**src/rtl/datapath_pkg.sv**
```systemverilog
// Shared opcode constants and MUL sequencer state type for pipe_datapath.
package datapath_pkg;

  localparam int unsigned OP_W = 4;

  localparam logic [OP_W-1:0] OP_ADD = 4'b0000;
  localparam logic [OP_W-1:0] OP_SUB = 4'b0001;
  localparam logic [OP_W-1:0] OP_AND = 4'b0010;
  localparam logic [OP_W-1:0] OP_OR  = 4'b0011;
  localparam logic [OP_W-1:0] OP_XOR = 4'b0100;
  localparam logic [OP_W-1:0] OP_NOT = 4'b0101;
  localparam logic [OP_W-1:0] OP_SHL = 4'b0110;
  localparam logic [OP_W-1:0] OP_SHR = 4'b0111;
  localparam logic [OP_W-1:0] OP_MOV = 4'b1011;
  localparam logic [OP_W-1:0] OP_MUL = 4'b1100;

  typedef enum logic {
    MUL_IDLE = 1'b0,
    MUL_BUSY = 1'b1
  } mul_state_e;

endpackage

```
**src/rtl/pipe_datapath_if.sv**
```systemverilog
// Instruction issue, writeback and debug-read bundle for pipe_datapath.
// master: instruction source / observer; slave: the datapath.
interface pipe_datapath_if #(
  parameter int unsigned WIDTH = 16,
  parameter int unsigned AW    = 3
) ();

  logic             in_valid;
  logic             in_ready;
  logic [AW-1:0]    rs_addr;
  logic [AW-1:0]    rt_addr;
  logic [AW-1:0]    rd_addr;
  logic [WIDTH-1:0] imm_data;
  logic             imm_sel;
  logic [3:0]       alu_sel;
  logic             rf_write;
  logic             wb_valid;
  logic [AW-1:0]    wb_addr;
  logic [WIDTH-1:0] wb_data;
  logic             zero_flag;
  logic             pos_flag;
  logic [AW-1:0]    dbg_addr;
  logic [WIDTH-1:0] dbg_data;

  modport master (
    output in_valid, rs_addr, rt_addr, rd_addr, imm_data, imm_sel, alu_sel,
           rf_write, dbg_addr,
    input  in_ready, wb_valid, wb_addr, wb_data, zero_flag, pos_flag, dbg_data
  );

  modport slave (
    input  in_valid, rs_addr, rt_addr, rd_addr, imm_data, imm_sel, alu_sel,
           rf_write, dbg_addr,
    output in_ready, wb_valid, wb_addr, wb_data, zero_flag, pos_flag, dbg_data
  );

endinterface

```
**src/rtl/pipe_alu.sv**
```systemverilog
// Combinational single-cycle ALU for pipe_datapath.
// Ports: op (opcode), a/b (operands), result_c (combinational result).
module pipe_alu
  import datapath_pkg::*;
#(
  parameter int unsigned WIDTH = 16
) (
  input  logic [OP_W-1:0]  op,
  input  logic [WIDTH-1:0] a,
  input  logic [WIDTH-1:0] b,
  output logic [WIDTH-1:0] result_c
);

  // Unlisted codes (including MUL, handled elsewhere) produce zero.
  always_comb begin
    result_c = '0;
    case (op)
      OP_ADD:  result_c = a + b;
      OP_SUB:  result_c = a - b;
      OP_AND:  result_c = a & b;
      OP_OR:   result_c = a | b;
      OP_XOR:  result_c = a ^ b;
      OP_NOT:  result_c = ~a;
      OP_SHL:  result_c = a << b[3:0];
      OP_SHR:  result_c = a >> b[3:0];
      OP_MOV:  result_c = b;
      default: result_c = '0;
    endcase
  end

endmodule

```
**src/rtl/pipe_datapath.sv**
```systemverilog
// Two-stage datapath: register file + operand fetch/forwarding, EX stage with
// pipe_alu, optional shift-add multiplier (macro PIPE_DATAPATH_MUL_EN).
// Ports: clock, reset_n (async active-low), bus (pipe_datapath_if.slave):
//   issue in_valid/in_ready/rs/rt/rd/imm/imm_sel/alu_sel/rf_write,
//   writeback wb_valid/wb_addr/wb_data/zero_flag/pos_flag,
//   debug dbg_addr -> dbg_data (combinational register read).
module pipe_datapath
  import datapath_pkg::*;
#(
  parameter int unsigned WIDTH    = 16,
  parameter int unsigned NUM_REGS = 8
) (
  input  logic           clock,
  input  logic           reset_n,
  pipe_datapath_if.slave bus
);

  localparam int unsigned AW = $clog2(NUM_REGS);

  logic [WIDTH-1:0] regs [NUM_REGS];

  logic             ex_valid;
  logic [OP_W-1:0]  ex_op;
  logic [WIDTH-1:0] ex_a;
  logic [WIDTH-1:0] ex_b;
  logic [AW-1:0]    ex_rd;
  logic             ex_wr;
  logic [WIDTH-1:0] alu_result_c;

  pipe_alu #(.WIDTH(WIDTH)) u_alu (
    .op       (ex_op),
    .a        (ex_a),
    .b        (ex_b),
    .result_c (alu_result_c)
  );

  logic             accept;
  logic             fwd_a;
  logic             fwd_b;
  logic [WIDTH-1:0] opa;
  logic [WIDTH-1:0] opb;
  logic             is_mul_in;
  logic             retire;
  logic [WIDTH-1:0] retire_data;

  // Operand fetch; the in-flight EX result bypasses the register file.
  assign accept = bus.in_valid && bus.in_ready;
  assign fwd_a  = ex_valid && ex_wr && (ex_rd == bus.rs_addr);
  assign fwd_b  = ex_valid && ex_wr && (ex_rd == bus.rt_addr);
  assign opa    = fwd_a ? alu_result_c : regs[bus.rs_addr];
  assign opb    = bus.imm_sel ? bus.imm_data
                : (fwd_b ? alu_result_c : regs[bus.rt_addr]);
  assign bus.dbg_data = regs[bus.dbg_addr];

`ifdef PIPE_DATAPATH_MUL_EN
  localparam int unsigned CW = (WIDTH > 1) ? $clog2(WIDTH) : 1;

  mul_state_e       state_q;
  mul_state_e       state_d;
  logic             mul_start;
  logic             mul_done;
  logic [CW-1:0]    mul_cnt;
  logic [WIDTH-1:0] mul_acc;
  logic [WIDTH-1:0] mul_mcand;
  logic [WIDTH-1:0] mul_mplier;
  logic [WIDTH-1:0] mul_acc_next;

  assign is_mul_in    = (bus.alu_sel == OP_MUL);
  assign bus.in_ready = (state_q == MUL_IDLE);
  assign mul_acc_next = mul_acc + (mul_mplier[0] ? mul_mcand : '0);

  // MUL sequencer state register.
  always_ff @(posedge clock or negedge reset_n) begin
    if (!reset_n) state_q <= MUL_IDLE;
    else          state_q <= state_d;
  end

  // MUL sequencer next state; in IDLE in_ready is 1, so in_valid alone accepts.
  always_comb begin
    state_d   = state_q;
    mul_start = 1'b0;
    mul_done  = 1'b0;
    case (state_q)
      MUL_IDLE: begin
        if (bus.in_valid && is_mul_in) begin
          state_d   = MUL_BUSY;
          mul_start = 1'b1;
        end
      end
      MUL_BUSY: begin
        if (mul_cnt == CW'(WIDTH - 1)) begin
          mul_done = 1'b1;
          state_d  = MUL_IDLE;
        end
      end
      default: state_d = MUL_IDLE;
    endcase
  end

  // Shift-add: one multiplier bit per busy cycle, product low WIDTH bits.
  always_ff @(posedge clock or negedge reset_n) begin
    if (!reset_n) begin
      mul_cnt    <= '0;
      mul_acc    <= '0;
      mul_mcand  <= '0;
      mul_mplier <= '0;
    end else if (mul_start) begin
      mul_cnt    <= '0;
      mul_acc    <= '0;
      mul_mcand  <= opa;
      mul_mplier <= opb;
    end else if (state_q == MUL_BUSY) begin
      mul_cnt    <= mul_cnt + CW'(1);
      mul_acc    <= mul_acc_next;
      mul_mcand  <= mul_mcand << 1;
      mul_mplier <= mul_mplier >> 1;
    end
  end

  assign retire      = ex_valid || mul_done;
  assign retire_data = mul_done ? mul_acc_next : alu_result_c;
`else
  assign is_mul_in    = 1'b0;
  assign bus.in_ready = 1'b1;
  assign retire       = ex_valid;
  assign retire_data  = alu_result_c;
`endif

  // EX stage capture, retirement, register file write and flags.
  always_ff @(posedge clock or negedge reset_n) begin
    if (!reset_n) begin
      for (int unsigned i = 0; i < NUM_REGS; i++) regs[i] <= '0;
      ex_valid      <= 1'b0;
      ex_op         <= '0;
      ex_a          <= '0;
      ex_b          <= '0;
      ex_rd         <= '0;
      ex_wr         <= 1'b0;
      bus.wb_valid  <= 1'b0;
      bus.wb_addr   <= '0;
      bus.wb_data   <= '0;
      bus.zero_flag <= 1'b0;
      bus.pos_flag  <= 1'b0;
    end else begin
      // A MUL keeps rd/rf_write here but never occupies EX as a valid op.
      ex_valid <= accept && !is_mul_in;
      if (accept) begin
        ex_op <= bus.alu_sel;
        ex_a  <= opa;
        ex_b  <= opb;
        ex_rd <= bus.rd_addr;
        ex_wr <= bus.rf_write;
      end
      bus.wb_valid <= retire;
      if (retire) begin
        bus.wb_addr   <= ex_rd;
        bus.wb_data   <= retire_data;
        bus.zero_flag <= (retire_data == '0);
        bus.pos_flag  <= (retire_data != '0) && !retire_data[WIDTH-1];
        if (ex_wr) regs[ex_rd] <= retire_data;
      end
    end
  end

endmodule
```
**src/flat_wrapper.sv**
```systemverilog
// flat-port wrapper written by rule: the top's interface ports become plain ports
module pipe_datapath_flat import datapath_pkg::*;
#(
  parameter int unsigned WIDTH    = 16,
  parameter int unsigned NUM_REGS = 8
)
  (clock, reset_n, bus_in_valid, bus_rs_addr, bus_rt_addr, bus_rd_addr, bus_imm_data, bus_imm_sel, bus_alu_sel, bus_rf_write, bus_dbg_addr, bus_in_ready, bus_wb_valid, bus_wb_addr, bus_wb_data, bus_zero_flag, bus_pos_flag, bus_dbg_data);
  pipe_datapath_if #(.WIDTH(WIDTH)) bus_i ();
  input  logic clock;
  input  logic reset_n;
  input wire logic [$bits(bus_i.in_valid)-1:0] bus_in_valid;
  input wire logic [$bits(bus_i.rs_addr)-1:0] bus_rs_addr;
  input wire logic [$bits(bus_i.rt_addr)-1:0] bus_rt_addr;
  input wire logic [$bits(bus_i.rd_addr)-1:0] bus_rd_addr;
  input wire logic [$bits(bus_i.imm_data)-1:0] bus_imm_data;
  input wire logic [$bits(bus_i.imm_sel)-1:0] bus_imm_sel;
  input wire logic [$bits(bus_i.alu_sel)-1:0] bus_alu_sel;
  input wire logic [$bits(bus_i.rf_write)-1:0] bus_rf_write;
  input wire logic [$bits(bus_i.dbg_addr)-1:0] bus_dbg_addr;
  output wire logic [$bits(bus_i.in_ready)-1:0] bus_in_ready;
  output wire logic [$bits(bus_i.wb_valid)-1:0] bus_wb_valid;
  output wire logic [$bits(bus_i.wb_addr)-1:0] bus_wb_addr;
  output wire logic [$bits(bus_i.wb_data)-1:0] bus_wb_data;
  output wire logic [$bits(bus_i.zero_flag)-1:0] bus_zero_flag;
  output wire logic [$bits(bus_i.pos_flag)-1:0] bus_pos_flag;
  output wire logic [$bits(bus_i.dbg_data)-1:0] bus_dbg_data;
  assign bus_i.in_valid = bus_in_valid;
  assign bus_i.rs_addr = bus_rs_addr;
  assign bus_i.rt_addr = bus_rt_addr;
  assign bus_i.rd_addr = bus_rd_addr;
  assign bus_i.imm_data = bus_imm_data;
  assign bus_i.imm_sel = bus_imm_sel;
  assign bus_i.alu_sel = bus_alu_sel;
  assign bus_i.rf_write = bus_rf_write;
  assign bus_i.dbg_addr = bus_dbg_addr;
  assign bus_in_ready = bus_i.in_ready;
  assign bus_wb_valid = bus_i.wb_valid;
  assign bus_wb_addr = bus_i.wb_addr;
  assign bus_wb_data = bus_i.wb_data;
  assign bus_zero_flag = bus_i.zero_flag;
  assign bus_pos_flag = bus_i.pos_flag;
  assign bus_dbg_data = bus_i.dbg_data;
  pipe_datapath #(.WIDTH(WIDTH), .NUM_REGS(NUM_REGS)) u_core (.clock(clock), .reset_n(reset_n), .bus(bus_i));
endmodule
```
**config.mk**
```make
export PLATFORM = asap7
export DESIGN_NAME = pipe_datapath_flat
export DESIGN_NICKNAME = d
export VERILOG_FILES = /design/src/rtl/datapath_pkg.sv /design/src/rtl/pipe_datapath_if.sv /design/src/rtl/pipe_alu.sv /design/src/rtl/pipe_datapath.sv /design/src/flat_wrapper.sv
export SDC_FILE = /design/constraint.sdc
export NUM_CORES = 1
export LEC_CHECK = 0
export ABC_AREA = 1
export BUFFER_PORTS_ARGS = -buffer_cell BUFx2_ASAP7_75t_R
export CORE_MARGIN = 0.5
export CORE_UTILIZATION = 55
export CORNER = BC
export CTS_BUF_LIST = BUFx8_ASAP7_75t_R BUFx16f_ASAP7_75t_R
export DETAILED_ROUTE_END_ITERATION = 10
export PLACE_DENSITY_LB_ADDON = 0.25
export SYNTH_ARGS = -nofsm -noshare
export SYNTH_HDL_FRONTEND = slang
export SYNTH_SLANG_ARGS = --single-unit
export TNS_END_PERCENT = 30
```
**constraint.sdc**
```tcl
# times in ps, capacitances in fF
create_clock -name clock -period 480 [get_ports clock]
set_input_delay 96 -clock clock [delete_from_list [all_inputs] [get_ports clock]]
set_output_delay 96 -clock clock [all_outputs]
set_load 0.5 [all_outputs]
```
## Yosys cells after proc, flatten, opt, wreduce, memory -nomap -nowiden

Index checks and enable logic that the tools add are counted.

- Output and inout bits: 39
- Logic and storage cells: 72
- Input port bits: 37
- Flip-flop bits (word level): 191

- $lt $le $gt $ge: 5
- Multiplexer cells: 16
- Eq/ne operators: 10
- Reduce and logical (&&, ||, !) cells: 10
- Shifts and indexed selects: 2
- Bitwise gates (word level): 8
- Add/sub/neg operators: 2

Operators by type and width:

| cell | count |
|---|---|
| $mux 16 | 10 |
| $bmux 16 s3 | 3 |
| $pmux 16 s9 | 1 |
| $bwmux 128 | 1 |
| $demux 16 s3 | 1 |
| $add 16x16->16 | 1 |
| $and 16x16->16 | 1 |
| $eq 4x3->1 const B | 4 |
| $ge 4x4->1 const B | 4 |
| $logic_not 16->1 | 1 |
| $not 16->16 | 1 |
| $not 3->4 | 4 |
| $or 16x16->16 | 1 |
| $reduce_bool 16->1 | 1 |
| $shl 16x4->16 | 1 |
| $shr 16x4->16 | 1 |
| $sub 16x16->16 | 1 |
| $xor 16x16->16 | 1 |
| $eq 4x2->1 const B | 2 |
| $eq 3x3->1 | 2 |
| $logic_and 1x1->1 | 5 |
| $eq 4x1->1 const B | 1 |
| $eq 4x4->1 const B | 1 |
| $logic_not 4->1 | 1 |
| 3 further kinds | 3 |

## Longest topological paths before layout

Gate-level depths: netlist of the first run.

- Depth after elaboration: 6
- Gate-level depth with buffers: 24
- Mapped depth without buffers: 22

## Hierarchy

A second synthesis of the first run with hierarchy kept.

- Cell total of the unflattened synthesis: 2272
- Area, all modules: 259.334 µm²

By module, submodules not included:

| module | sequential area each (µm²) | cells an instance | times used | area each (µm²) |
|---|---|---|---|---|
| pipe_datapath | 72.404 | 1631 | 1 | 197.880 |
| pipe_alu | 0.000 | 641 | 1 | 61.455 |

## Least setup slack after synthesis of the first run

No wires, ideal clock.

- Path type: register to register
- Start point: reg u_core.ex_op[2]
- End point: reg u_core.bus.pos_flag (netlist name)
- Arrival time: 353.1 ps
- Cell stages (with the launch flop): 22
- Setup time: 15.1 ps
- Path buffers: 1
- Clock period less this slack: 368.1 ps
- Path slack: 111.9 ps
- Data required time: 464.9 ps
- Cells stage by stage: DFFASRHQNx1 -> NAND2x2 -> NOR2x2 -> BUFx6f -> NOR2x1 -> NOR2x1 -> INVx1 -> FAx1 -> NAND2x1 -> OAI21x1 -> AOI21x1 -> NAND2x1 -> NOR2x1 -> NAND2x1 -> NOR2x1 -> NAND2x1 -> NOR2x1 -> NAND2x1 -> NOR3x1 -> NAND2x1 -> NOR3x1 -> OAI21x1

- Longest elaborated chain between the ends: 4
- Elaborated cells on any way between the ends: 13
- Those cells by class: eq/ne: 8; mux: 1; reduce/logical: 4

Ends and longest elaborated chain:

| element | RTL line | RTL |
|---|---|---|
| from (decl) | pipe_datapath.sv:23 | `logic [OP_W-1:0] ex_op;` |
| from (signal assigned) | pipe_datapath.sv:148 | `ex_op <= bus.alu_sel;` |
| $eq 4x4->1, or another cell as far along | pipe_alu.sv:17 | `case (op)` |
| $pmux 16 s9 (*) | pipe_alu.sv:17 |  |
| $reduce_bool 16->1 / $logic_not 1->1 (equally long branches) | pipe_datapath.sv:159 | `bus.pos_flag <= (retire_data != '0) && !retire_data[WIDTH-1];` |
| $logic_and 1x1->1 (*) | pipe_datapath.sv:159 |  |

Every way passes the cells marked *; elsewhere a longest branch is shown, timed or not.
A chain may end at the register's enable or synchronous reset.

## Final worst setup path of the first run

- Start point: reg u_core.ex_op[1]
- End point: reg u_core.bus.zero_flag (netlist name)

- Longest elaborated chain between the ends: 3
- Elaborated cells on any way between the ends: 11
- Those cells by class: eq/ne: 8; mux: 1; reduce/logical: 2

Ends and longest elaborated chain:

| element | RTL line | RTL |
|---|---|---|
| $eq 4x4->1, or another cell as far along | pipe_alu.sv:17 |  |
| $pmux 16 s9 (*) | pipe_alu.sv:17 |  |
| $logic_not 16->1 (*) | pipe_datapath.sv:158 | `bus.zero_flag <= (retire_data == '0);` |

Marks and branches as above.

==> flow_results.xml, run 1 <==
<?xml version="1.0" encoding="UTF-8"?>
<metrics>
  <group name="worst_setup_path">
    <metric name="worst_r2r_startpoint" unit="">u_core.ex_op[1]$_DFFE_PN0P_</metric>
    <metric name="crit_end" unit="">u_core.bus.zero_flag$_DFFE_PN0P_</metric>
    <metric name="path_class" unit="">reg2reg</metric>
    <metric name="critical_path_peak_fanout" unit="">17</metric>
    <metric name="cpPeakStageDelay" unit="ps">78</metric>
    <metric name="r2r_cells" unit="">15</metric>
    <metric name="required" unit="ps">529</metric>
    <metric name="timing.critical_path.cells" unit="">NAND2x2, NOR2x2, AOI21x1, XOR2x1, XOR2x2, NOR2x1, AOI21x1, OAI21x1, AND2x2, OAI21x1, INVx1, NAND2x1, NOR2x1, NAND3x1, AOI21x1</metric>
    <metric name="worst_setup_path_end_kind" unit="">flip-flop</metric>
    <metric name="timing.critical_path.from_type" unit="">flip-flop</metric>
    <metric name="cp_slowest_cell" unit="">DFFASRHQNx1_ASAP7_75t_R</metric>
    <metric name="critPathMostFrequentCell" unit="">AOI21x1_ASAP7_75t_R</metric>
    <metric name="worst-r2r-setup-slack" unit="ps">31</metric>
    <metric name="worstReg2RegEnd" unit="">u_core.bus.zero_flag$_DFFE_PN0P_</metric>
    <metric name="critical_path.startpoint" unit="">u_core.ex_op[1]$_DFFE_PN0P_</metric>
    <metric name="worstPathArrival" unit="ps">498</metric>
  </group>
  <group name="cts">
    <metric name="cts_tree" unit="">done</metric>
    <metric name="cts.sink_count" unit="">191</metric>
    <metric name="cts_post_setup_buffers_inserted" unit="">0</metric>
    <metric name="ctsLongestPathBuffers" unit="">2</metric>
    <metric name="root_buffer" unit="">BUFx8_ASAP7_75t_R</metric>
    <metric name="clk_latency" unit="ps">67</metric>
    <metric name="cts_max_level" unit="">4</metric>
    <metric name="number_of_clock_buffers_inserted_by_tritoncts" unit="">17</metric>
    <metric name="cts-hold-fix-buffers" unit="">0</metric>
    <metric name="cts.reportedPaths.clkPinSlew" unit="ps">12</metric>
    <metric name="postCtsResizedCells" unit="">0</metric>
  </group>
  <group name="yosys">
    <metric name="number_of_synthesis_warnings" unit="">1</metric>
    <metric name="yosys.area.top_type" unit="">DFFASRHQNx1_ASAP7_75t_R</metric>
    <metric name="netlist_area" unit="um2">256</metric>
    <metric name="yosysUniqueCellTypes" unit="">44</metric>
    <metric name="postSynthRegisterBits" unit="">191</metric>
    <metric name="synth_ff_type" unit="">DFFASRHQNx1_ASAP7_75t_R</metric>
    <metric name="area_share_of_the_leading_cell_type_in_the_synthesized_netlist" unit="%">28.3</metric>
    <metric name="synth.yosys.seq_area_share" unit="%">28.3</metric>
    <metric name="most_common_cell_in_the_netlist" unit="">AO21x1_ASAP7_75t_R</metric>
    <metric name="post_synth.cell_area_avg" unit="um2">0.117</metric>
    <metric name="synthCells" unit="">2192</metric>
    <metric name="post_synth_most_frequent_cells" unit="">AO21x1_ASAP7_75t_R (645), NOR2x1_ASAP7_75t_R (284), DFFASRHQNx1_ASAP7_75t_R (191)</metric>
    <metric name="synth_async_sr_flop_share" unit="%">100</metric>
    <metric name="ys_top_cells_by_area" unit="">DFFASRHQNx1_ASAP7_75t_R (28%), AO21x1_ASAP7_75t_R (22%), NOR2x1_ASAP7_75t_R (9.7%), NAND2x1_ASAP7_75t_R (6.5%), AOI21x1_ASAP7_75t_R (6.1%)</metric>
  </group>
  <group name="layout">
    <metric name="fillerInstances" unit="">2519</metric>
    <metric name="area_of_combinational_cells_with_multiple_inputs" unit="um2">162</metric>
    <metric name="design.final.nets" unit="">2386</metric>
    <metric name="diodes_inserted" unit="">0</metric>
    <metric name="area_growth" unit="%">6.40</metric>
    <metric name="postLayoutCellArea" unit="um2">272</metric>
    <metric name="drive_above_1_share" unit="%">13.6</metric>
    <metric name="area.sequential" unit="um2">72.4</metric>
    <metric name="finish.cell_count_without_fillers" unit="">2519</metric>
  </group>
  <group name="detailed_routing">
    <metric name="post-route-drc-count" unit="">0</metric>
    <metric name="detail_route.wirelength" unit="mm">7.22</metric>
    <metric name="num_vias" unit="">21599</metric>
    <metric name="firstDrtPassIters" unit="">4</metric>
    <metric name="drt.antenna.violating_nets" unit="">0</metric>
    <metric name="route.detailed.vias_per_inst" unit="">8.57</metric>
    <metric name="drt_first_iter_violations" unit="">524</metric>
    <metric name="wl_per_cell" unit="um">2.87</metric>
  </group>
  <group name="sta">
    <metric name="final_max_slew_viol_count" unit="">0</metric>
    <metric name="tightestPinTransition" unit="ps">222</metric>
    <metric name="fin_crit" unit="ps">449</metric>
    <metric name="fmax" unit="MHz">2230</metric>
    <metric name="layout_worst_path_cycle_share" unit="%">93.5</metric>
    <metric name="report.final.setup_viol" unit="">0</metric>
    <metric name="max-slew-margin-rel" unit="%">30.5</metric>
    <metric name="final-hold-violation-count" unit="">0</metric>
    <metric name="finalSetupTns" unit="ps">0</metric>
    <metric name="setup_repair_after_global_routing_missed_its_margin" unit="">no</metric>
    <metric name="clock_skew" unit="ps">8.58</metric>
  </group>
  <group name="power_and_ir_drop">
    <metric name="cellLeakagePower" unit="nW">139</metric>
    <metric name="finalPower" unit="W">0.00288</metric>
    <metric name="seq_power_share" unit="%">33.4</metric>
    <metric name="combinationalPowerShare" unit="%">44.8</metric>
    <metric name="irDropWorstVdd" unit="V">0.00590</metric>
    <metric name="total_switching_power" unit="W">0.00126</metric>
    <metric name="cell_internal_pwr" unit="W">0.00163</metric>
    <metric name="clock_power_share" unit="%">21.9</metric>
    <metric name="power_density" unit="mW/mm2">10600</metric>
    <metric name="p_sw_share" unit="%">43.6</metric>
  </group>
  <group name="min_path">
    <metric name="holdPathStages" unit="">2</metric>
    <metric name="hold_class" unit="">in2reg</metric>
  </group>
  <group name="die">
    <metric name="placementRows" unit="">79</metric>
    <metric name="floorplan.initialDensity" unit="%">55.8</metric>
    <metric name="chipWidth" unit="um">22.6</metric>
    <metric name="die-area" unit="um2">509</metric>
    <metric name="floorplan.io_pins" unit="">76</metric>
    <metric name="die_height" unit="um">22.6</metric>
    <metric name="floorplan.core_area" unit="um2">458</metric>
  </group>
  <group name="place">
    <metric name="hpwlAfterDp" unit="mm">5.06</metric>
    <metric name="gp_routability_congestion" unit="">0.632</metric>
    <metric name="placement.cell_area" unit="um2">264</metric>
    <metric name="dpl.cell_count" unit="">2487</metric>
    <metric name="place.port_buffers" unit="">74</metric>
  </group>
  <group name="grt">
    <metric name="grt_pass1_vias" unit="">18491</metric>
    <metric name="grt_overflow" unit="">0</metric>
    <metric name="pin_count_of_the_biggest_net_entering_global_routing" unit="">74</metric>
    <metric name="globalRouteTotalUtil" unit="%">17.0</metric>
    <metric name="grt_first_pass_wirelength" unit="mm">10.7</metric>
  </group>
  <group name="run_status">
    <metric name="run_status" unit="">finished clean</metric>
  </group>
  <group name="job">
    <metric name="maxCapViolations" unit="">0</metric>
  </group>
</metrics>
critical path, delay by kind of cell, from the launching register on:
family | cells | cell delay [ps]
simple gates | 7 | 146
compound gates | 5 | 119
flops | 1 | 78
xor+xnor | 2 | 55
buf+inv | 1 | 24
layout make-up:
class                      instances  area share, %
clock buffer                      17           1.95
clock inverter                    15          0.937
inverter                         172           2.86
multi-input combinational       1657           59.5
sequential                       191           26.6
tap                              158           1.69
tie                              192           3.08
timing repair buffer             117           3.42
cell usage in the layout, fill, tap and decap left out, drive strengths merged, types with 14 or more instances in the layout:
master	Yosys	layout
NOR2	295	295
BUF	171	134
OA21	63	63
NOR3	14	14
AND2	39	39
DFFASRHQN	191	191
NAND3	20	20
AO21	645	645
AND3	32	32
NAND2	204	204
TIEHI	1	192
AOI21	133	133
INV	172	182
OA211	14	14
OAI21	116	116
registers in the layout (all words and copies together), names as in the netlist:
| name | cells |
|---|---|
| u_core.bus.pos_flag | 1 |
| u_core.bus.wb_addr | 3 |
| u_core.bus.wb_data | 16 |
| u_core.bus.wb_valid | 1 |
| u_core.bus.zero_flag | 1 |
| u_core.ex_a | 16 |
| u_core.ex_b | 16 |
| u_core.ex_op | 4 |
| u_core.ex_rd | 3 |
| u_core.ex_valid | 1 |
| u_core.ex_wr | 1 |
| u_core.regs | 128 |
per-stage QoR:
step	util (%)	worst slack (ps)	hold WS (ps)
global route	59.4	19.2	41.2
floorplan	-	112	45.3
global placement	57.7	55.9	46.8
detailed placement	57.7	47.7	47.3
finish	59.4	31.3	43.6
CTS	59.4	32.2	37.9
cells by family after synthesis:
kind of cell	Yosys count	synth area share, %
compound gates	1029	39.8
simple gates	616	22.7
xor+xnor	11	0.695
buf+inv	343	8.41
other cells	1	0.0171
flops	191	28.3
fa+ha+maj	1	0.0798
how the worst min path moves through the flow:
stage                                                 start                                end  slack [ps]
after floorplan             u_core.bus.pos_flag$_DFFE_PN0P_    u_core.bus.pos_flag$_DFFE_PN0P_          45
after global placement    u_core.bus.wb_addr[2]$_DFFE_PN0P_  u_core.bus.wb_addr[2]$_DFFE_PN0P_          47
after detailed placement  u_core.bus.wb_addr[2]$_DFFE_PN0P_  u_core.bus.wb_addr[2]$_DFFE_PN0P_          47
after CTS                                    bus_alu_sel[2]        u_core.ex_op[2]$_DFFE_PN0P_          38
after global routing                         bus_rd_addr[1]        u_core.ex_rd[1]$_DFFE_PN0P_          41
final                                        bus_rd_addr[1]        u_core.ex_rd[1]$_DFFE_PN0P_          44
layer usage:
layer  track usage (%)  wire length [um]  up-vias
M1                   -                 -     7558
M2                41.8              2340    11656
M3                32.2              3350     2193
M4                6.38              1330      184
M5                3.59               185        8
M6                   0                15        0
M7                   0                 0        -
power by group through the flow:
stage | clock network [W] | registers, W | logic (W)
floorplan | 0 | 0.000899 | 0.00116
global placement | 0 | 0.000964 | 0.00126
detailed placement | 0 | 0.000966 | 0.00127
CTS | 0.000630 | 0.000957 | 0.00128
global route | 0.000649 | 0.000972 | 0.00134
finish | 0.000630 | 0.000962 | 0.00129
Note: power is estimated with default switching activity, not from simulation.
==> run 2: changes to the inputs <==
- clock period: 480 -> 490 ps (I/O delays scaled with it)
==> run 2 against run 1 <==
  * Sequential power is 2% lower
  * Clock skew is 0.055 ps higher
  * Register-to-register slack hardly changed
  * Worst setup slack better by 1.3 ps
  * Clock power is 3.2% lower
  * Utilization is 0.051 points lower
  * Critical endpoint unchanged
  * Largest cell class unchanged
==> flow_results.xml, run 2 (synthesis gave the netlist of run 1 again) <==
<?xml version="1.0" encoding="UTF-8"?>
<metrics>
  <group name="cts">
    <metric name="cts.sink_count" unit="">191</metric>
    <metric name="postCtsResizedCells" unit="">0</metric>
    <metric name="cts_max_level" unit="">4</metric>
    <metric name="ctsLongestPathBuffers" unit="">2</metric>
    <metric name="number_of_clock_buffers_inserted_by_tritoncts" unit="">17</metric>
    <metric name="root_buffer" unit="">BUFx8_ASAP7_75t_R</metric>
    <metric name="cts.reportedPaths.clkPinSlew" unit="ps">13</metric>
    <metric name="cts-hold-fix-buffers" unit="">0</metric>
    <metric name="clk_latency" unit="ps">65</metric>
    <metric name="cts_post_setup_buffers_inserted" unit="">0</metric>
    <metric name="cts_tree" unit="">done</metric>
  </group>
  <group name="die">
    <metric name="placementRows" unit="">79</metric>
    <metric name="floorplan.core_area" unit="um2">458</metric>
    <metric name="floorplan.initialDensity" unit="%">55.8</metric>
    <metric name="chipWidth" unit="um">22.6</metric>
    <metric name="floorplan.io_pins" unit="">76</metric>
    <metric name="die_height" unit="um">22.6</metric>
    <metric name="die-area" unit="um2">509</metric>
  </group>
  <group name="layout">
    <metric name="regMostFlops" unit="">u_core.regs</metric>
    <metric name="largest_register_ff_count" unit="">128</metric>
    <metric name="drive_above_1_share" unit="%">13.6</metric>
    <metric name="diodes_inserted" unit="">0</metric>
    <metric name="design.final.nets" unit="">2386</metric>
    <metric name="mostFrequentLayoutCell" unit="">AO21x1_ASAP7_75t_R</metric>
    <metric name="area_growth" unit="%">6.31</metric>
    <metric name="postLayoutCellArea" unit="um2">272</metric>
    <metric name="final_cell_mix" unit="">AO21x1_ASAP7_75t_R (645), NOR2x1_ASAP7_75t_R (284), TIEHIx1_ASAP7_75t_R (192)</metric>
  </group>
  <group name="sta">
    <metric name="fmax" unit="MHz">2190</metric>
    <metric name="tightestPinTransition" unit="ps">217</metric>
    <metric name="max-slew-margin-rel" unit="%">32.3</metric>
    <metric name="hold_slack" unit="ps">46.4</metric>
    <metric name="finalSetupTns" unit="ps">0</metric>
    <metric name="fin_crit" unit="ps">457</metric>
    <metric name="final_max_slew_viol_count" unit="">0</metric>
    <metric name="setup_repair_after_global_routing_missed_its_margin" unit="">no</metric>
    <metric name="report.final.setup_viol" unit="">0</metric>
    <metric name="layout_worst_path_cycle_share" unit="%">93.3</metric>
    <metric name="final-hold-violation-count" unit="">0</metric>
    <metric name="clock_skew" unit="ps">8.63</metric>
  </group>
  <group name="detailed_routing">
    <metric name="post-route-drc-count" unit="">0</metric>
    <metric name="drt.antenna.violating_nets" unit="">0</metric>
    <metric name="num_vias" unit="">21237</metric>
    <metric name="route.layer.m2.wl" unit="mm">2.40</metric>
    <metric name="wl_m3" unit="mm">3.38</metric>
    <metric name="route.detailed.vias_per_inst" unit="">8.43</metric>
    <metric name="drt_first_iter_violations" unit="">593</metric>
    <metric name="firstDrtPassIters" unit="">4</metric>
    <metric name="detail_route.wirelength" unit="mm">7.17</metric>
    <metric name="wl_per_cell" unit="um">2.85</metric>
    <metric name="dr_wl_m4" unit="mm">1.25</metric>
  </group>
  <group name="place">
    <metric name="hpwlAfterDp" unit="mm">5.09</metric>
    <metric name="place.port_buffers" unit="">74</metric>
    <metric name="gp_routability_congestion" unit="">0.641</metric>
    <metric name="placement.cell_area" unit="um2">265</metric>
  </group>
  <group name="worst_setup_path">
    <metric name="cp_slowest_cell" unit="">DFFASRHQNx1_ASAP7_75t_R</metric>
    <metric name="worstReg2RegEnd" unit="">u_core.bus.zero_flag$_DFFE_PN0P_</metric>
    <metric name="worst_setup_path_end_kind" unit="">flip-flop</metric>
    <metric name="worst-r2r-setup-slack" unit="ps">33</metric>
    <metric name="path_class" unit="">reg2reg</metric>
    <metric name="required" unit="ps">538</metric>
    <metric name="critPathMostFrequentCell" unit="">OAI21x1_ASAP7_75t_R</metric>
    <metric name="critical_path_peak_fanout" unit="">11</metric>
    <metric name="timing.critical_path.from_type" unit="">flip-flop</metric>
    <metric name="worstPathArrival" unit="ps">505</metric>
    <metric name="r2r_cells" unit="">18</metric>
    <metric name="cpPeakStageDelay" unit="ps">77</metric>
    <metric name="worst_r2r_startpoint" unit="">u_core.ex_op[1]$_DFFE_PN0P_</metric>
    <metric name="timing.critical_path.cells" unit="">INVx8, NOR2x2, NAND2x2, BUFx3, OAI21x1, AOI21x1, OAI21x1, NAND2x1, NOR2x1, AOI21x1, OAI21x1, AND2x2, OAI21x1, INVx1, NAND2x1, NOR2x1, NAND3x1, AOI21x1</metric>
  </group>
  <group name="grt">
    <metric name="grt_pass1_vias" unit="">18333</metric>
    <metric name="grt_overflow" unit="">0</metric>
    <metric name="globalRouteTotalUtil" unit="%">16.9</metric>
    <metric name="grt_first_pass_wirelength" unit="mm">10.6</metric>
    <metric name="pin_count_of_the_biggest_net_entering_global_routing" unit="">67</metric>
  </group>
  <group name="power_and_ir_drop">
    <metric name="power_density" unit="mW/mm2">10300</metric>
    <metric name="finalPower" unit="W">0.00282</metric>
    <metric name="cellLeakagePower" unit="nW">139</metric>
    <metric name="irDropWorstVdd" unit="V">0.00573</metric>
  </group>
  <group name="min_path">
    <metric name="worst_hold_path.endpoint" unit="">u_core.ex_wr$_DFFE_PN0P_</metric>
    <metric name="holdPathStages" unit="">2</metric>
    <metric name="hold_class" unit="">in2reg</metric>
    <metric name="holdCritStartpoint" unit="">bus_rf_write</metric>
  </group>
  <group name="job">
    <metric name="maxCapViolations" unit="">0</metric>
  </group>
  <group name="run_status">
    <metric name="run_status" unit="">finished clean</metric>
  </group>
</metrics>
-- run 2: cell count changes in the layout (fill, tap and decap cells not counted) --
cell / change
INVx3_ASAP7_75t_R: +2
BUFx8_ASAP7_75t_R: +1
INVx4_ASAP7_75t_R: -2
CKINVDCx6p67_ASAP7_75t_R: -2
INVx1_ASAP7_75t_R: +1
INVx5_ASAP7_75t_R: +1
BUFx6f_ASAP7_75t_R: +4
BUFx3_ASAP7_75t_R: -4
INVx2_ASAP7_75t_R: -1
-- run 2: layer usage --
metal | track usage (%) | vias to the layer above
M5 | 2.46 | 8
M7 | 0 | -
M1 | - | 7557
M4 | 5.97 | 153
M6 | 0.261 | 2
M2 | 41.8 | 11518
M3 | 32.6 | 1999
-- run 2: layout make-up --
cell class / count / area, um2
Timing Repair Buffer: 117 / 9.54
Tap cell: 158 / 4.61
Multi-Input combinational cell: 1657 / 162
Fill cell: 2529 / 186
Tie cell: 192 / 8.40
Clock buffer: 18 / 5.48
Inverter: 172 / 7.79
Clock inverter: 14 / 1.91
Sequential cell: 191 / 72.4
-- run 2: critical path: cells and delay by family (launching register included) --
kind            cells  cell delay (ps)
compound gates      7              131
buf+inv             3               71
flops               1               77
simple gates        8              151
-- run 2: through the flow --
step | instances | util (%) | setup WS, ps
global route | 2519 | 59.3 | 16.7
finish | 2519 | 59.3 | 32.6
detailed placement | 2487 | 57.7 | 46.9
global placement | 2487 | 57.7 | 51.5
floorplan | 2383 | - | 122
CTS | 2519 | 59.3 | 40.2
-- run 2: worst max-delay path by stage --
| stage | from | endpoint | slack, ps | depth (start not counted) |
|---|---|---|---|---|
| finish | u_core.ex_op[1]$_DFFE_PN0P_ | u_core.bus.zero_flag$_DFFE_PN0P_ | 33 | 18 |
| global route | u_core.ex_b[0]$_DFFE_PN0P_ | u_core.bus.pos_flag$_DFFE_PN0P_ | 17 | 18 |
| CTS | u_core.ex_op[1]$_DFFE_PN0P_ | u_core.bus.pos_flag$_DFFE_PN0P_ | 40 | 20 |
| detailed placement | u_core.ex_op[1]$_DFFE_PN0P_ | u_core.bus.pos_flag$_DFFE_PN0P_ | 47 | 20 |
| global placement | u_core.ex_op[1]$_DFFE_PN0P_ | u_core.bus.pos_flag$_DFFE_PN0P_ | 52 | 20 |
| floorplan | u_core.ex_op[2]$_DFFE_PN0P_ | u_core.bus.pos_flag$_DFFE_PN0P_ | 122 | 21 |
-- run 2: power by group --
group / total, W / switching [W] / internal [W]
clock network: 0.000610 / 0.000269 / 0.000341
registers: 0.000945 / 0.000240 / 0.000705
logic: 0.00126 / 0.000708 / 0.000552
==> run 3: changes to the inputs <==
==> constraint.sdc (replaced) <==
# times in ps, capacitances in fF
create_clock -name clock -period 490 [get_ports clock]
set_input_delay 73.5 -clock clock [delete_from_list [all_inputs] [get_ports clock]]
set_output_delay 73.5 -clock clock [all_outputs]
set_load 0.5 [all_outputs]
==> run 3 against run 2 <==
  * Critical path depth rose by 2
  * Worst setup slack worse by 12 ps
  * Cell count down 0.32%
  * Combinational power barely moved
  * Non-clock buffer count is 8 lower
  * Register-to-register slack worse by 12 ps
  * Maximum frequency decreased by 2.5%
  * Largest power group unchanged
==> flow_results.xml, run 3 (synthesis gave the netlist of run 1 again) <==
<?xml version="1.0" encoding="UTF-8"?>
<metrics>
  <group name="detailed_routing">
    <metric name="detail_route.wirelength" unit="mm">7.24</metric>
    <metric name="firstDrtPassIters" unit="">4</metric>
    <metric name="post-route-drc-count" unit="">0</metric>
    <metric name="drt_first_iter_violations" unit="">517</metric>
    <metric name="wl_per_cell" unit="um">2.88</metric>
    <metric name="drt.antenna.violating_nets" unit="">0</metric>
    <metric name="num_vias" unit="">21321</metric>
    <metric name="route.detailed.vias_per_inst" unit="">8.49</metric>
  </group>
  <group name="run_status">
    <metric name="run_status" unit="">finished clean</metric>
  </group>
  <group name="cts">
    <metric name="cts-hold-fix-buffers" unit="">0</metric>
    <metric name="clk_latency" unit="ps">65</metric>
    <metric name="root_buffer" unit="">BUFx8_ASAP7_75t_R</metric>
    <metric name="cts.sink_count" unit="">191</metric>
    <metric name="ctsLongestPathBuffers" unit="">2</metric>
    <metric name="postCtsResizedCells" unit="">0</metric>
    <metric name="cts_tree" unit="">done</metric>
    <metric name="cts_post_setup_buffers_inserted" unit="">0</metric>
    <metric name="cts_max_level" unit="">4</metric>
    <metric name="number_of_clock_buffers_inserted_by_tritoncts" unit="">17</metric>
    <metric name="cts.reportedPaths.clkPinSlew" unit="ps">15</metric>
  </group>
  <group name="grt">
    <metric name="pin_count_of_the_biggest_net_entering_global_routing" unit="">103</metric>
    <metric name="global_route.usage.m2" unit="%">42.0</metric>
    <metric name="globalRoute.busiestLayer" unit="">M2</metric>
    <metric name="globalRouteTotalUtil" unit="%">17.1</metric>
    <metric name="grt.m4_usage" unit="%">6.52</metric>
    <metric name="grt_first_pass_wirelength" unit="mm">10.8</metric>
    <metric name="grt_use_m3" unit="%">32.8</metric>
    <metric name="grt_overflow" unit="">0</metric>
    <metric name="grt_pass1_vias" unit="">18716</metric>
  </group>
  <group name="place">
    <metric name="gp_routability_congestion" unit="">0.652</metric>
    <metric name="hpwlAfterDp" unit="mm">5.04</metric>
    <metric name="place.port_buffers" unit="">74</metric>
    <metric name="pre_cts_slack" unit="ps">39.2</metric>
  </group>
  <group name="layout">
    <metric name="diodes_inserted" unit="">0</metric>
    <metric name="largest_register_ff_count" unit="">128</metric>
    <metric name="design.final.nets" unit="">2378</metric>
    <metric name="area_growth" unit="%">6.37</metric>
    <metric name="drive_above_1_share" unit="%">13.3</metric>
    <metric name="mostFrequentLayoutCell" unit="">AO21x1_ASAP7_75t_R</metric>
    <metric name="regMostFlops" unit="">u_core.regs</metric>
    <metric name="final_cell_mix" unit="">AO21x1_ASAP7_75t_R (645), NOR2x1_ASAP7_75t_R (284), TIEHIx1_ASAP7_75t_R (192)</metric>
  </group>
  <group name="sta">
    <metric name="final_max_slew_viol_count" unit="">0</metric>
    <metric name="max-slew-margin-rel" unit="%">12.6</metric>
    <metric name="clock_skew" unit="ps">8.45</metric>
    <metric name="tightestPinTransition" unit="ps">280</metric>
    <metric name="finalSetupTns" unit="ps">0</metric>
    <metric name="fmax" unit="MHz">2130</metric>
    <metric name="fin_crit" unit="ps">469</metric>
    <metric name="report.final.setup_viol" unit="">0</metric>
    <metric name="layout_worst_path_cycle_share" unit="%">95.7</metric>
    <metric name="fin_ws" unit="ps">20.9</metric>
    <metric name="final-hold-violation-count" unit="">0</metric>
    <metric name="setup_repair_after_global_routing_missed_its_margin" unit="">no</metric>
  </group>
  <group name="die">
    <metric name="floorplan.io_pins" unit="">76</metric>
    <metric name="floorplan.initialDensity" unit="%">55.8</metric>
    <metric name="die_height" unit="um">22.6</metric>
    <metric name="die-area" unit="um2">509</metric>
    <metric name="placementRows" unit="">79</metric>
    <metric name="chipWidth" unit="um">22.6</metric>
    <metric name="floorplan.core_area" unit="um2">458</metric>
  </group>
  <group name="worst_setup_path">
    <metric name="path_class" unit="">reg2reg</metric>
    <metric name="worst_r2r_startpoint" unit="">u_core.ex_b[0]$_DFFE_PN0P_</metric>
    <metric name="required" unit="ps">540</metric>
    <metric name="timing.critical_path.from_type" unit="">flip-flop</metric>
    <metric name="worst-r2r-setup-slack" unit="ps">21</metric>
    <metric name="worstPathArrival" unit="ps">519</metric>
    <metric name="critical_path_peak_fanout" unit="">25</metric>
    <metric name="worstReg2RegEnd" unit="">u_core.bus.zero_flag$_DFFE_PN0P_</metric>
    <metric name="r2r_cells" unit="">20</metric>
    <metric name="worst_setup_path_end_kind" unit="">flip-flop</metric>
  </group>
  <group name="min_path">
    <metric name="holdPathStages" unit="">2</metric>
    <metric name="holdCritStartpoint" unit="">bus_alu_sel[3]</metric>
    <metric name="worst_hold_path.endpoint" unit="">u_core.ex_op[3]$_DFFE_PN0P_</metric>
    <metric name="hold_class" unit="">in2reg</metric>
  </group>
  <group name="power_and_ir_drop">
    <metric name="cellLeakagePower" unit="nW">139</metric>
    <metric name="power_density" unit="mW/mm2">10400</metric>
    <metric name="irDropWorstVdd" unit="V">0.00590</metric>
  </group>
  <group name="job">
    <metric name="maxCapViolations" unit="">0</metric>
  </group>
</metrics>
==> run 3: changes by cell type in the layout (fill, tap and decap cells not counted) <==
cell,delta
BUFx3_ASAP7_75t_R,-8
BUFx8_ASAP7_75t_R,-1
CKINVDCx5p33_ASAP7_75t_R,-1
CKINVDCx6p67_ASAP7_75t_R,+4
INVx1_ASAP7_75t_R,-1
INVx2_ASAP7_75t_R,-2
INVx4_ASAP7_75t_R,-1
INVx5_ASAP7_75t_R,+2
==> run 3: per-layer routing <==
| layer | up-vias | share of wire [%] | routed length [um] |
|---|---|---|---|
| M4 | 156 | 18 | 1310 |
| M7 | - | 0.11 | 8 |
| M6 | 2 | 0.11 | 8 |
| M5 | 10 | 2.0 | 143 |
| M2 | 11520 | 33 | 2360 |
| M3 | 2091 | 47 | 3400 |
| M1 | 7542 | - | - |
==> run 3: through the flow <==
| stage | total power, W | hold slack (ps) | util [%] | cell area (um2) | cells |
|---|---|---|---|---|---|
| after detailed placement | 0.00219 | 47.1 | 57.6 | 264 | 2479 |
| after floorplan | 0.00202 | 45.3 | - | 264 | 2383 |
| after CTS | 0.00282 | 19.0 | 59.4 | 272 | 2511 |
| after global placement | 0.00218 | 47.1 | 57.6 | 264 | 2479 |
| final | 0.00284 | 19.3 | 59.4 | 272 | 2511 |
| after global routing | 0.00291 | 17.5 | 59.4 | 272 | 2511 |
==> run 3: critical path: stages (launching register included) <==
cell,delay (ps)
DFFASRHQNx1_ASAP7_75t_R,62
BUFx6f_ASAP7_75t_R,29
INVx3_ASAP7_75t_R,35
NAND2x1_ASAP7_75t_R,23
INVx1_ASAP7_75t_R,17
FAx1_ASAP7_75t_R,49
NAND2x1_ASAP7_75t_R,11
OAI21x1_ASAP7_75t_R,10
AOI21x1_ASAP7_75t_R,10
NAND2x1_ASAP7_75t_R,41
NOR2x1_ASAP7_75t_R,17
NAND2x1_ASAP7_75t_R,15
NOR2x1_ASAP7_75t_R,10
NAND2x1_ASAP7_75t_R,15
NOR2x1_ASAP7_75t_R,11
NAND2x1_ASAP7_75t_R,18
NOR2x1_ASAP7_75t_R,11
NAND2x1_ASAP7_75t_R,13
NOR2x1_ASAP7_75t_R,13
NAND3x1_ASAP7_75t_R,14
AOI21x1_ASAP7_75t_R,8
==> run 3: worst max-delay path by stage <==
stage,endpoint,from,depth (start not counted),slack [ps]
CTS,u_core.bus.pos_flag$_DFFE_PN0P_,u_core.ex_b[0]$_DFFE_PN0P_,19,28
finish,u_core.bus.zero_flag$_DFFE_PN0P_,u_core.ex_b[0]$_DFFE_PN0P_,20,21
floorplan,u_core.bus.pos_flag$_DFFE_PN0P_,u_core.ex_op[2]$_DFFE_PN0P_,21,122
global route,u_core.bus.pos_flag$_DFFE_PN0P_,u_core.ex_b[0]$_DFFE_PN0P_,19,11
global placement,u_core.bus.pos_flag$_DFFE_PN0P_,u_core.ex_b[0]$_DFFE_PN0P_,19,41
detailed placement,u_core.bus.pos_flag$_DFFE_PN0P_,u_core.ex_b[0]$_DFFE_PN0P_,19,39
==> run 3: layout make-up <==
type	count	area, um2
timing repair buffer	109	8.84
fill	2508	186
inverter	172	7.80
clock buffer	17	5.31
tap	158	4.61
multi-input combinational	1657	162
clock inverter	15	2.93
sequential	191	72.4
tie	192	8.40
==> run 3: power by group <==
group          internal, W  leakage, nW  switching, W  total (W)
combinational     0.000555          111      0.000712    0.00127
clock             0.000339         6.72      0.000290   0.000630
sequential        0.000705         20.9      0.000237   0.000942
